## config.mk

```make
export PLATFORM = ihp-sg13g2
export DESIGN_NAME = hazard_ctrl
export DESIGN_NICKNAME = d
export VERILOG_FILES = /design/src/rtl/hazard_ctrl.sv
export SDC_FILE = /design/constraint.sdc
export NUM_CORES = 1
export LEC_CHECK = 0
export BUFFER_PORTS_ARGS = -buffer_cell sg13g2_buf_2
export CAP_MARGIN = 10
export CORE_MARGIN = 24
export CORE_UTILIZATION = 51
export DETAILED_ROUTE_END_ITERATION = 8
export GPL_TIMING_DRIVEN = 0
export PLACE_DENSITY_LB_ADDON = 0.15
export SLEW_MARGIN = 20
export SYNTH_ARGS = -nofsm -noshare
export SYNTH_HDL_FRONTEND = slang
export SYNTH_SLANG_ARGS = --single-unit
```

## constraint.sdc

```tcl
create_clock -name clk -period 1.6 [get_ports clk]
set_clock_uncertainty 0.15 [all_clocks]
set_input_delay 0.16 -clock clk [delete_from_list [all_inputs] [get_ports clk]]
set_output_delay 0.16 -clock clk [all_outputs]
set_load 0.01 [all_outputs]
```

## src/rtl/hazard_ctrl.sv

```systemverilog
// ---------------------------------------------------------------------------
// hazard_ctrl
//
// Hazard detection and forwarding control for a five-stage MIPS-style
// pipeline (F, D, E, M, W). It tracks the register indices of the
// instructions in E, M and W and the cycles left before each result exists.
// From these it decides whether the instruction in D must stall, and where
// each operand in D, E and M should be taken from.
//
// Ports
//   clk         in   1   single clock, all state updates on posedge
//   reset       in   1   asynchronous, active-high
//   A1_D        in   5   rs index of the instruction in D
//   A2_D        in   5   rt index of the instruction in D
//   A3_D        in   5   destination index of the instruction in D
//   regwrite_D  in   1   D instruction writes the register file
//   tnew_D      in   2   cycles until the D result exists, counted from E entry
//   tuse_rs0    in   1   rs is read in D
//   tuse_rs1    in   1   rs is read in E
//   tuse_rt0    in   1   rt is read in D
//   tuse_rt1    in   1   rt is read in E
//   stall       out  1   freeze PC and F/D, inject a bubble into E
//   fwd_rs_D    out  2   D rs source: 0 regfile, 1 E, 2 M, 3 W
//   fwd_rt_D    out  2   D rt source: 0 regfile, 1 E, 2 M, 3 W
//   fwd_rs_E    out  2   E rs source: 0 pipe reg, 2 M, 3 W
//   fwd_rt_E    out  2   E rt source: 0 pipe reg, 2 M, 3 W
//   fwd_rt_M    out  1   M store data taken from W
//   stall_cnt   out  32  saturating count of stalled cycles
// ---------------------------------------------------------------------------
module hazard_ctrl (
    input  logic        clk,
    input  logic        reset,
    input  logic [4:0]  A1_D,
    input  logic [4:0]  A2_D,
    input  logic [4:0]  A3_D,
    input  logic        regwrite_D,
    input  logic [1:0]  tnew_D,
    input  logic        tuse_rs0,
    input  logic        tuse_rs1,
    input  logic        tuse_rt0,
    input  logic        tuse_rt1,
    output logic        stall,
    output logic [1:0]  fwd_rs_D,
    output logic [1:0]  fwd_rt_D,
    output logic [1:0]  fwd_rs_E,
    output logic [1:0]  fwd_rt_E,
    output logic        fwd_rt_M,
    output logic [31:0] stall_cnt
);

    // Forwarding source encodings
    localparam logic [1:0] FWD_NONE = 2'd0;
    localparam logic [1:0] FWD_E    = 2'd1;
    localparam logic [1:0] FWD_M    = 2'd2;
    localparam logic [1:0] FWD_W    = 2'd3;

    // -----------------------------------------------------------------------
    // Stage registers
    // -----------------------------------------------------------------------
    logic [4:0]  r_a1_e;
    logic [4:0]  r_a2_e;
    logic [4:0]  r_a3_e;
    logic [1:0]  r_tnew_e;
    logic [4:0]  r_a2_m;
    logic [4:0]  r_a3_m;
    logic [1:0]  r_tnew_m;
    logic [4:0]  r_a3_w;
    logic [31:0] r_stall_cnt;

    logic [4:0]  w_a3_eff;
    logic [1:0]  w_tnew_m_next;
    logic        w_stall_rs;
    logic        w_stall_rt;

    // Instructions that do not write the register file carry destination 0,
    // which never matches any source.
    assign w_a3_eff = regwrite_D ? A3_D : 5'd0;

    // The result gets one cycle closer each stage, bottoming out at 0.
    assign w_tnew_m_next = (r_tnew_e == 2'd0) ? 2'd0 : r_tnew_e - 2'd1;

    // -----------------------------------------------------------------------
    // Stall detection
    // -----------------------------------------------------------------------
    // A read in D needs a value ready now; a read in E gets one extra cycle,
    // so it only stalls against an E producer that needs two or more.
    function automatic logic stall_term(
        input logic [4:0] src,
        input logic       use0,
        input logic       use1,
        input logic [4:0] a3_e,
        input logic [1:0] tnew_e,
        input logic [4:0] a3_m,
        input logic [1:0] tnew_m
    );
        logic hit_e;
        logic hit_m;
        hit_e = (src != 5'd0) && (src == a3_e);
        hit_m = (src != 5'd0) && (src == a3_m);
        stall_term = (use0 && hit_e && (tnew_e > 2'd0)) ||
                     (use0 && hit_m && (tnew_m > 2'd0)) ||
                     (use1 && hit_e && (tnew_e > 2'd1));
    endfunction

    always_comb begin
        w_stall_rs = stall_term(A1_D, tuse_rs0, tuse_rs1, r_a3_e, r_tnew_e, r_a3_m, r_tnew_m);
        w_stall_rt = stall_term(A2_D, tuse_rt0, tuse_rt1, r_a3_e, r_tnew_e, r_a3_m, r_tnew_m);
        stall      = w_stall_rs || w_stall_rt;
    end

    // -----------------------------------------------------------------------
    // Forwarding selection
    // -----------------------------------------------------------------------
    // The newest matching stage owns the register. If that stage has not yet
    // produced the value the answer is "none": older copies are stale and
    // the stall logic holds the consumer back.
    function automatic logic [1:0] fwd_sel_d(
        input logic [4:0] src,
        input logic [4:0] a3_e,
        input logic [1:0] tnew_e,
        input logic [4:0] a3_m,
        input logic [1:0] tnew_m,
        input logic [4:0] a3_w
    );
        fwd_sel_d = FWD_NONE;
        if (src != 5'd0) begin
            if (src == a3_e) begin
                fwd_sel_d = (tnew_e == 2'd0) ? FWD_E : FWD_NONE;
            end else if (src == a3_m) begin
                fwd_sel_d = (tnew_m == 2'd0) ? FWD_M : FWD_NONE;
            end else if (src == a3_w) begin
                fwd_sel_d = FWD_W;
            end
        end
    endfunction

    function automatic logic [1:0] fwd_sel_e(
        input logic [4:0] src,
        input logic [4:0] a3_m,
        input logic [1:0] tnew_m,
        input logic [4:0] a3_w
    );
        fwd_sel_e = FWD_NONE;
        if (src != 5'd0) begin
            if (src == a3_m) begin
                fwd_sel_e = (tnew_m == 2'd0) ? FWD_M : FWD_NONE;
            end else if (src == a3_w) begin
                fwd_sel_e = FWD_W;
            end
        end
    endfunction

    always_comb begin
        fwd_rs_D = fwd_sel_d(A1_D, r_a3_e, r_tnew_e, r_a3_m, r_tnew_m, r_a3_w);
        fwd_rt_D = fwd_sel_d(A2_D, r_a3_e, r_tnew_e, r_a3_m, r_tnew_m, r_a3_w);
        fwd_rs_E = fwd_sel_e(r_a1_e, r_a3_m, r_tnew_m, r_a3_w);
        fwd_rt_E = fwd_sel_e(r_a2_e, r_a3_m, r_tnew_m, r_a3_w);
        // W results are always ready, so store data only needs an index match.
        fwd_rt_M = (r_a2_m != 5'd0) && (r_a2_m == r_a3_w);
    end

    // -----------------------------------------------------------------------
    // Pipeline state
    // -----------------------------------------------------------------------
    // E takes a bubble on stall; M and W always advance.
    always_ff @(posedge clk or posedge reset) begin
        if (reset) begin
            r_a1_e   <= 5'd0;
            r_a2_e   <= 5'd0;
            r_a3_e   <= 5'd0;
            r_tnew_e <= 2'd0;
        end else if (stall) begin
            r_a1_e   <= 5'd0;
            r_a2_e   <= 5'd0;
            r_a3_e   <= 5'd0;
            r_tnew_e <= 2'd0;
        end else begin
            r_a1_e   <= A1_D;
            r_a2_e   <= A2_D;
            r_a3_e   <= w_a3_eff;
            r_tnew_e <= tnew_D;
        end
    end

    always_ff @(posedge clk or posedge reset) begin
        if (reset) begin
            r_a2_m   <= 5'd0;
            r_a3_m   <= 5'd0;
            r_tnew_m <= 2'd0;
            r_a3_w   <= 5'd0;
        end else begin
            r_a2_m   <= r_a2_e;
            r_a3_m   <= r_a3_e;
            r_tnew_m <= w_tnew_m_next;
            r_a3_w   <= r_a3_m;
        end
    end

    always_ff @(posedge clk or posedge reset) begin
        if (reset) begin
            r_stall_cnt <= 32'd0;
        end else if (stall && (r_stall_cnt != 32'hFFFF_FFFF)) begin
            r_stall_cnt <= r_stall_cnt + 32'd1;
        end
    end

    assign stall_cnt = r_stall_cnt;

endmodule

```

==> metrics, run 1 <==
Max Slew Vio Count 0; max_cap viols 0; Clk Latency, worst-skew pair 0.33 ns; FMAX 596 MHz; Mapped Area 0.00615 mm2; crit-path max FO 3; Peak VDD IR 11.3 mV; Initial DRT Pass Iterations 4; Die X-Extent 158 um; uppermost layer routed Metal5; Final WS setup -0.0770 ns; WL per Instance 26.8 um; predominant post-synthesis flop cell dfrbpq_1; FF+latch count, synth 66; clk root buf buf_4; most common cell after layout, fill and taps aside buf_2; Pleak 266 nW; minimum clock period 1.68 ns; drt initial violations 183; top post-synthesis cells by area dfrbpq_1 (53%), xor2_1 (11%), xnor2_1 (8.5%); min-delay worst type register to register; Ports 66; Routed Antenna Nets 0; fin crit share 105%; wire length on Metal2 7530 um; YS warnings 1; Final Setup Violations 23; layout filler cell count 473; Post-Syn Nets 352; post-synth top area cell dfrbpq_1; crit start category register; Area after DPL 0.00688 mm2; cells after synthesis 328; clk sink count 66; total gr overflow 0; final RePlAce weighted congestion 0.513; Crit. End Element primary output; syn avg cell area 18.8 um2; initial core utilization 53.1%; share of the synthesized area in the top cell type 52.5%; area of the multi-input gates 0.00294 mm2; Layout area overhead 38.9%; final net count 525; CTS tree done; H-tree lvl count 4; clk slew on worst S/H paths 0.03 ns; Post-Route WL 13800 um; total negative slack -0.695 ns; DR WL Metal4 463 um; hold slack 0.0804 ns; largest net degree at the start of global routing 17; register area 0.00327 mm2; DR WL Metal3 5770 um; leading cell types in the layout, fill and taps excluded buf_2 (72), buf_1 (57), xor2_1 (45), dfrbpq_1 (44), xnor2_1 (36); fin area 0.00855 mm2; TAP cells 0; number of antenna violations at the first check in global routing 0; RSZ-0062 raised after global routing true; clock buffer depth 2; GRT Util Overall 7.27%; PwrDens 478 mW/mm2; DP Worst Slack -0.484 ns; failing checks max-fanout violations, negative setup slack; core area 0.0116 mm2; Rows 28; crit path kind register to primary output; DRC viols 0; first-pass GRT wire length 20000 um; Die Ht 158 um; number of global-route vias before repair 3020; CTS Buf Count 17; Util after Layout 73.8%; Antenna Cells 0; layout cell share with drive strength beyond 1 32.0%; total number of vias 3018; via/cell ratio 5.88; Critical Path RT 1.29 ns; outcome finished, violations left; Synth cell types 30; post-synthesis sequential area ratio 52.5%; die area 0.0249 mm2; worst slew pin tran 0.248 ns; PortBufs 65; Slew HR 90.1%; post-DP HPWL 9070 um; max-fanout violation count 1; Crit path arrival time 1.37 ns; Final Hold Viols 0
==> kinds of logic (layout without fill, tap and decap cells) <==
kind of cell              Yosys count  in the layout  share of synthesized area (%)
DFF                                66             66                           52.5
and+or+nand+nor                   146            146                           22.9
AOI/OAI and AO/OA                  12             12                           2.03
buffers and inverters              20            205                           2.51
xor gates and xnor gates           81             81                           19.1
muxes                               3              3                          0.884
==> cells in the mapped netlist (6+ instances only) <==
cell type and count:
nand3_1 21, inv_1 8, nor4_1 7, nand2_1 10, nand4_1 21, nor2_1 14, and2_1 24, xnor2_1 36
dfrbpq_1 66, xor2_1 45, nor3_1 20, and4_1 6
==> layout make-up <==
type                    instances  share of cell area, %
multi-input cells             242                   34.4
flip-flops and latches         66                   38.3
inverters                       9                  0.658
clock inverters                14                  0.891
clock buffers                  17                   4.58
plain buffers                   8                   2.02
repair buffers                157                   19.1
==> worst paths after layout <==
path,slack (ns),cells past startpoint,start,end
worst max register to register,-0.07,10,stall_cnt[15],stall_cnt[6]
min in group asynchronous,0.19,4,reset,stall_cnt[3]
worst max-delay path,-0.08,8,r_a3_m[0],fwd_rs_D[0]
worst min register to register,0.08,0,r_a3_e[2],r_a3_m[2]
worst min-delay path,0.08,0,r_a3_e[2],r_a3_m[2]
max in group asynchronous,0.75,5,reset,r_a2_e[3]
==> worst max-delay path, cell delays in order, from the launching register on <==
cell and delay (ns):
dfrbpq_2 0.20, buf_8 0.08, xor2_1 0.11, nor3_2 0.07
buf_1 0.08, or4_1 0.22, mux2_1 0.13, nor2_1 0.06
buf_2 0.09
==> registers in the layout, summed over array words and instances, names as in the netlist <==
name and count:
stall_cnt 32, r_a1_e 5, r_a2_e 5, r_a2_m 5, r_a3_e 5, r_a3_m 5, r_a3_w 5, r_tnew_e 2
r_tnew_m 2
==> where the power goes <==
| group | total (mW) | internal (mW) | switching [mW] |
|---|---|---|---|
| Sequential | 2.41 | 2.35 | 0.0666 |
| Clock | 1.25 | 0.778 | 0.476 |
| Combinational | 0.417 | 0.225 | 0.192 |
| Total | 4.09 | 3.35 | 0.736 |
==> metrics by stage <==
stage	cells	total power, mW
after floorplan	328	2.60
after global placement	393	2.72
after detailed placement	412	2.73
after CTS	487	4.05
after global routing	513	4.22
final	513	4.09
==> routing by layer <==
| metal | global-route usage [%] | vias to the layer above |
|---|---|---|
| Metal4 | 0 | 2 |
| Metal5 | 0 | - |
| Metal1 | - | 1542 |
| Metal3 | 11.3 | 75 |
| Metal2 | 18.6 | 1399 |
==> repair_timing <==
item                       CTS  global route
pin swaps                   23            31
hold endpoints to repair    17             0
setup buffers               29            28
resized for setup           44            46
hold buffers                18             0
setup endpoints to repair   49            46
cloned                       0             0
No activity file was read; power rests on OpenSTA's default activity.
==> run 2: changes to the inputs <==
BUFFER_PORTS_ARGS = unset   (was -buffer_cell sg13g2_buf_2)
CORE_UTILIZATION = 56   (was 51)
DONT_BUFFER_PORTS = 1   (was unset)
SETUP_SLACK_MARGIN = 0.15   (was unset)
==> metrics, run 2 (same netlist as run 1, synthesis figures left out) <==
drt initial violations 214 (+17%); DP Worst Slack -0.348 ns (+0.137 ns); fin crit share 105% (+0.35 points); clk root buf buf_4; DRC viols 0 (unchanged); Final Hold Viols 0 (unchanged); first-pass GRT wire length 20800 um (+3.9%); R2R Path Start stall_cnt[16]; CTS Buf Count 17 (unchanged); WL per Instance 30.6 um (+14%); worst slew pin tran 0.265 ns (+0.0175 ns); RSZ-0062 raised after global routing true; Die X-Extent 153 um (-3.2%); H-tree lvl count 4 (unchanged); Placed Cells 347 (-16%); Ports 66 (unchanged); Pleak 235 nW (-12%); total number of vias 2868 (-5.0%); CP top delay family simple AND/OR/NAND/NOR gates; number of antenna violations at the first check in global routing 0 (unchanged); Worst Path Buf+Inv 3 (unchanged); crit start category register; total gr overflow 0 (unchanged); final RePlAce weighted congestion 0.521 (+1.6%); clock buffer depth 2 (unchanged); PortBufs 0 (-100%); hold slack 0.0810 ns (+0.000603 ns); wire length on Metal2 7470 um (-0.73%); GR Util Metal4 0.0579% (+0.058 points); crit-path max FO 8 (+5); Critical-path top delay cell dfrbpq_2; Rows 27 (-3.6%); PwrDens 496 mW/mm2 (+3.7%); largest net degree at the start of global routing 17 (unchanged); max reg flops 32 (unchanged); Antenna Cells 0 (unchanged); layout filler cell count 375 (-21%); clk slew on worst S/H paths 0.03 ns (about the same); via/cell ratio 6.36 (+8.1%); core area 0.0107 mm2 (-7.8%); Worst Hold End r_a3_m[1]; crit path cell chain and4_1 -> and4_1 -> and2_2 -> nand4_1 -> buf_2 -> or2_1 -> buf_8 -> buf_16 -> nand4_1 -> xnor2_1; Initial DRT Pass Iterations 4 (unchanged); Slew HR 89.4% (-0.70 points); Peak VDD IR 3.81 mV (-66%); TAP cells 0 (unchanged); Die Ht 153 um (-3.2%); Layout area overhead 33.7%; Crit path arrival time 1.74 ns (+0.37 ns); grt Metal2 use 20.1% (+1.5 points); min-delay worst type register to register; DR WL Metal3 5890 um (+2.0%); Clk Latency, worst-skew pair 0.33 ns (about the same); max_cap viols 0 (unchanged); CTS tree done; Final WS setup -0.0827 ns (-0.00562 ns); Routed Antenna Nets 0 (unchanged); post-DP HPWL 8740 um (-3.7%); clk sink count 66 (unchanged); leading cell types in the layout, fill and taps excluded buf_1 (48), xor2_1 (45), dfrbpq_1 (39), xnor2_1 (36), buf_8 (33); Final Total Pwr 4.08 mW (-0.16%); outcome finished, violations left; CP peak stage delay 0.22 ns (about the same); busiest grt layer Metal2; crit path kind register to register; Critical Path RT 1.65 ns (+0.36 ns); failing checks max-fanout violations, negative setup slack; Reg-to-Reg End stall_cnt[26]; final net count 463 (-12%); r2r setup slk -0.08 ns (about the same); Final Setup Violations 37 (+61%); FMAX 594 MHz (-0.33%); die area 0.0234 mm2 (-6.3%); number of global-route vias before repair 2938 (-2.7%); Max Slew Vio Count 0 (unchanged); Metal3 Usage GRT 12.5% (+1.1 points); Crit path depth 10 (+2); GRT Util Overall 7.94% (+0.67 points); reg2reg path depth 10 (unchanged); Worst Hold Launch r_a3_e[1]; layout cell share with drive strength beyond 1 25.3% (-6.7 points); most common cell after layout, fill and taps aside buf_1; final non-filler cell total 451 (-12%); Crit. End Element register; DR WL Metal4 456 um (-1.5%); max-fanout violation count 1 (unchanged); minimum clock period 1.68 ns (+0.00562 ns); Post-Route WL 13800 um (+0.36%); initial core utilization 57.6% (+4.5 points); Hold Path Depth 0 (unchanged)
==> run 2: changes by cell type in the layout (fill, tap and decap cells not counted), sizes merged <==
| cell | before | now |
|---|---|---|
| buf | 164 | 101 |
| dlygate4sd3 | 18 | 19 |
==> run 2: power breakdown <==
| group | switching (mW) | internal, mW |
|---|---|---|
| Sequential | 0.0894 | 2.35 |
| Clock | 0.499 | 0.779 |
| Combinational | 0.156 | 0.207 |
| Total | 0.745 | 3.33 |
==> run 2: cell type report <==
cell class              count  area [um2]  area share [%]
clock buffers              17         392            4.76
clock inverters            14        76.2           0.926
inverters                   9        63.5           0.772
flip-flops and latches     66        3280            39.9
repair buffers             92        1220            14.9
multi-input cells         242        2950            35.8
plain buffers              11         243            2.95
==> run 2: metrics by stage <==
step / setup TNS, ns / area (um2) / utilization, %
CTS: -0.469 / 7910 / 74.1
detailed placement: -8.78 / 6350 / 59.5
floorplan: 0 / 6210 / -
global placement: -1.14 / 6210 / 58.2
finish: -1.87 / 8230 / 77.1
global route: -5.35 / 8230 / 77.1
==> run 2: per-layer routing <==
metal | up-vias | share of wire (%)
Metal1 | 1427 | -
Metal4 | 0 | 3.3
Metal3 | 87 | 43
Metal2 | 1354 | 54
Metal5 | - | 0
==> run 2: worst max-delay path by stage <==
stage,start,end,slack [ns]
after floorplan,stall_cnt[15],stall_cnt[28],0.13
after global placement,r_a3_m[4],stall_cnt[6],-0.07
after detailed placement,r_tnew_m[0],r_a2_e[2],-0.35
after CTS,r_a3_e[4],stall,-0.07
after global routing,r_a3_m[3],stall_cnt[30],-0.19
final,stall_cnt[16],stall_cnt[26],-0.08
==> run 2: repair_timing <==
action	4_1_cts	5_1_grt
hold buffers	19	0
setup buffers	37	17
gates resized for setup	87	26
endpoints found under the hold margin	22	0
endpoints found under the setup margin	55	59
pin swaps	35	36
==> run 2: worst register-to-register path, stage by stage, from the launching register on <==
cell and delay, ns:
dfrbpq_2 0.22, and4_1 0.18, and4_1 0.16, and2_2 0.12
nand4_1 0.17, buf_2 0.14, or2_1 0.12, buf_8 0.09
buf_16 0.07, nand4_1 0.05, xnor2_1 0.09
==> run 3: changes to the inputs <==
CORE_UTILIZATION = 62   (was 56)
clock period = 1.8 ns   (was 1.6 ns; I/O delays follow)
==> metrics, run 3 (same netlist as run 1, synthesis figures left out) <==
CTS Buf Count 17 (unchanged); register area 0.00326 mm2 (-0.55%); Antenna Cells 0 (unchanged); leading cell types in the layout, fill and taps excluded dfrbpq_1 (49), xor2_1 (45), buf_1 (43), xnor2_1 (36), buf_8 (25); DR WL Metal4 1140 um (+150%); layout cell share with drive strength beyond 1 19.6% (-5.7 points); worst slew pin tran 0.290 ns (+0.0249 ns); RSZ-0062 raised after global routing true; DRC viols 0 (unchanged); max_cap viols 0 (unchanged); TAP cells 0 (unchanged); Die X-Extent 148 um (-3.4%); area of the multi-input gates 0.00290 mm2 (-1.8%); via/cell ratio 6.81 (+7.1%); CTS tree done; PwrDens 457 mW/mm2 (-7.7%); Die Ht 148 um (-3.4%); Crit path arrival time 1.84 ns (+0.10 ns); max reg flops 32 (unchanged); Crit. End Element register; largest net degree at the start of global routing 17 (unchanged); fin crit share 98.7% (-6.5 points); crit-path max FO 8 (unchanged); Slew HR 88.4% (-0.99 points); Layout area overhead 27.7%; Pleak 176 nW (-25%); minimum clock period 1.78 ns (+0.0931 ns); Critical Path RT 1.86 ns (+0.21 ns); FMAX 563 MHz (-5.2%); die area 0.0218 mm2 (-6.7%); CP peak stage delay 0.21 ns (about the same); hold slack 0.0890 ns (+0.00798 ns); post-DP HPWL 8680 um (-0.66%); initial core utilization 65.5% (+7.9 points); Util after Layout 83.7% (+6.6 points); Max Slew Vio Count 0 (unchanged); WL per Instance 33.9 um (+11%); number of global-route vias before repair 2740 (-6.7%); Routed Antenna Nets 0 (unchanged); Initial DRT Pass Iterations 4 (unchanged); Final Setup Violations 0 (-100%); Final Hold Viols 0 (unchanged); GRT Util Overall 8.16% (+0.22 points); layout filler cell count 264 (-30%); total number of vias 2957 (+3.1%); Ports 66 (unchanged); final RePlAce weighted congestion 0.529 (+1.4%); core area 0.00939 mm2 (-12%); clk root buf buf_4; number of antenna violations at the first check in global routing 0 (unchanged); Peak VDD IR 5.88 mV (+54%); first-pass GRT wire length 19600 um (-5.9%); min-delay worst type register to register; max-fanout violation count 1 (unchanged); total gr overflow 0 (unchanged); Rows 25 (-7.4%); crit start category register; final net count 446 (-3.7%); PortBufs 0 (unchanged); crit path cell chain xnor2_1 -> nand3_1 -> nor3_2 -> a22oi_1 -> and2_1 -> buf_8 -> inv_8 -> buf_2 -> buf_16 -> buf_16 -> nand4_1 -> xnor2_1; drt initial violations 280 (+31%); Post-Route WL 14700 um (+6.4%); clk slew on worst S/H paths 0.03 ns (about the same); H-tree lvl count 4 (unchanged); crit path kind register to register; wire length on Metal2 7560 um (+1.2%); Clk Latency, worst-skew pair 0.33 ns (about the same); most common cell after layout, fill and taps aside dfrbpq_1; Worst Path Buf+Inv 5 (+2); clk sink count 66 (unchanged); CP top delay family simple AND/OR/NAND/NOR gates; clock buffer depth 2 (unchanged); outcome finished, violations left; failing checks max-fanout violations; DR WL Metal3 5940 um (+0.75%); Critical-path top delay cell dfrbpq_2
[run 3: cell types whose count changed in the layout (fill, tap and decap cells not counted), moves of 3 or more]
cell      delta
dfrbpq_2    -10
nor3_1       +5
buf_2        -3
nor3_2       -5
buf_1        -5
dfrbpq_1    +10
buf_8        -8
[run 3: per-layer routing]
metal   GRT usage, %  share of wire [%]
Metal2          21.1                 51
Metal3          12.4                 40
Metal4         0.148                7.8
Metal5             0               0.51
[run 3: path summary, 6_finish.rpt]
| path | slack, ns | start | depth (start not counted) | to |
|---|---|---|---|---|
| max | 0.02 | r_a3_m[1] | 12 | stall_cnt[26] |
| min | 0.09 | r_a3_e[2] | 0 | r_a3_m[2] |
| max in group asynchronous | 0.77 | reset | 5 | stall_cnt[4] |
| min in group asynchronous | 0.12 | reset | 3 | r_a2_m[3] |
| min reg2reg | 0.09 | r_a3_e[2] | 0 | r_a3_m[2] |
| max reg2reg | 0.02 | r_a3_m[1] | 12 | stall_cnt[26] |
[run 3: cell type report]
cell class                 count  share of cell area, %
sequential                    66                   41.5
timing repair buffer          75                   11.9
inverter                       9                  0.808
clock inverter                14                  0.970
multi-input combinational    242                   36.9
buffer                        11                   2.96
clock buffer                  17                   4.99
[run 3: through the flow]
| stage | power (mW) | instance area (um2) | worst slack [ns] | setup TNS, ns | std cells |
|---|---|---|---|---|---|
| floorplan | 2.31 | 6160 | 0.279 | 0 | 328 |
| global placement | 2.36 | 6160 | 0.0505 | 0 | 328 |
| detailed placement | 2.38 | 6300 | -0.191 | -3.00 | 348 |
| CTS | 3.55 | 7400 | 0.0928 | 0 | 415 |
| global route | 3.71 | 7860 | -0.0987 | -0.548 | 434 |
| finish | 3.60 | 7860 | 0.0243 | 0 | 434 |
[run 3: power by group]
part	internal [mW]	total (mW)	switching [mW]
combinational	0.162	0.305	0.143
sequential	2.08	2.17	0.0842
clock	0.693	1.12	0.428
total	2.94	3.59	0.656
[run 3: repair_timing]
action | 4_1_cts | 5_1_grt
hold buffers | 18 | 0
setup endpoints to repair | 47 | 45
setup buffers | 18 | 19
resized for setup | 44 | 40
pin swaps | 22 | 29
hold endpoints to repair | 17 | 0
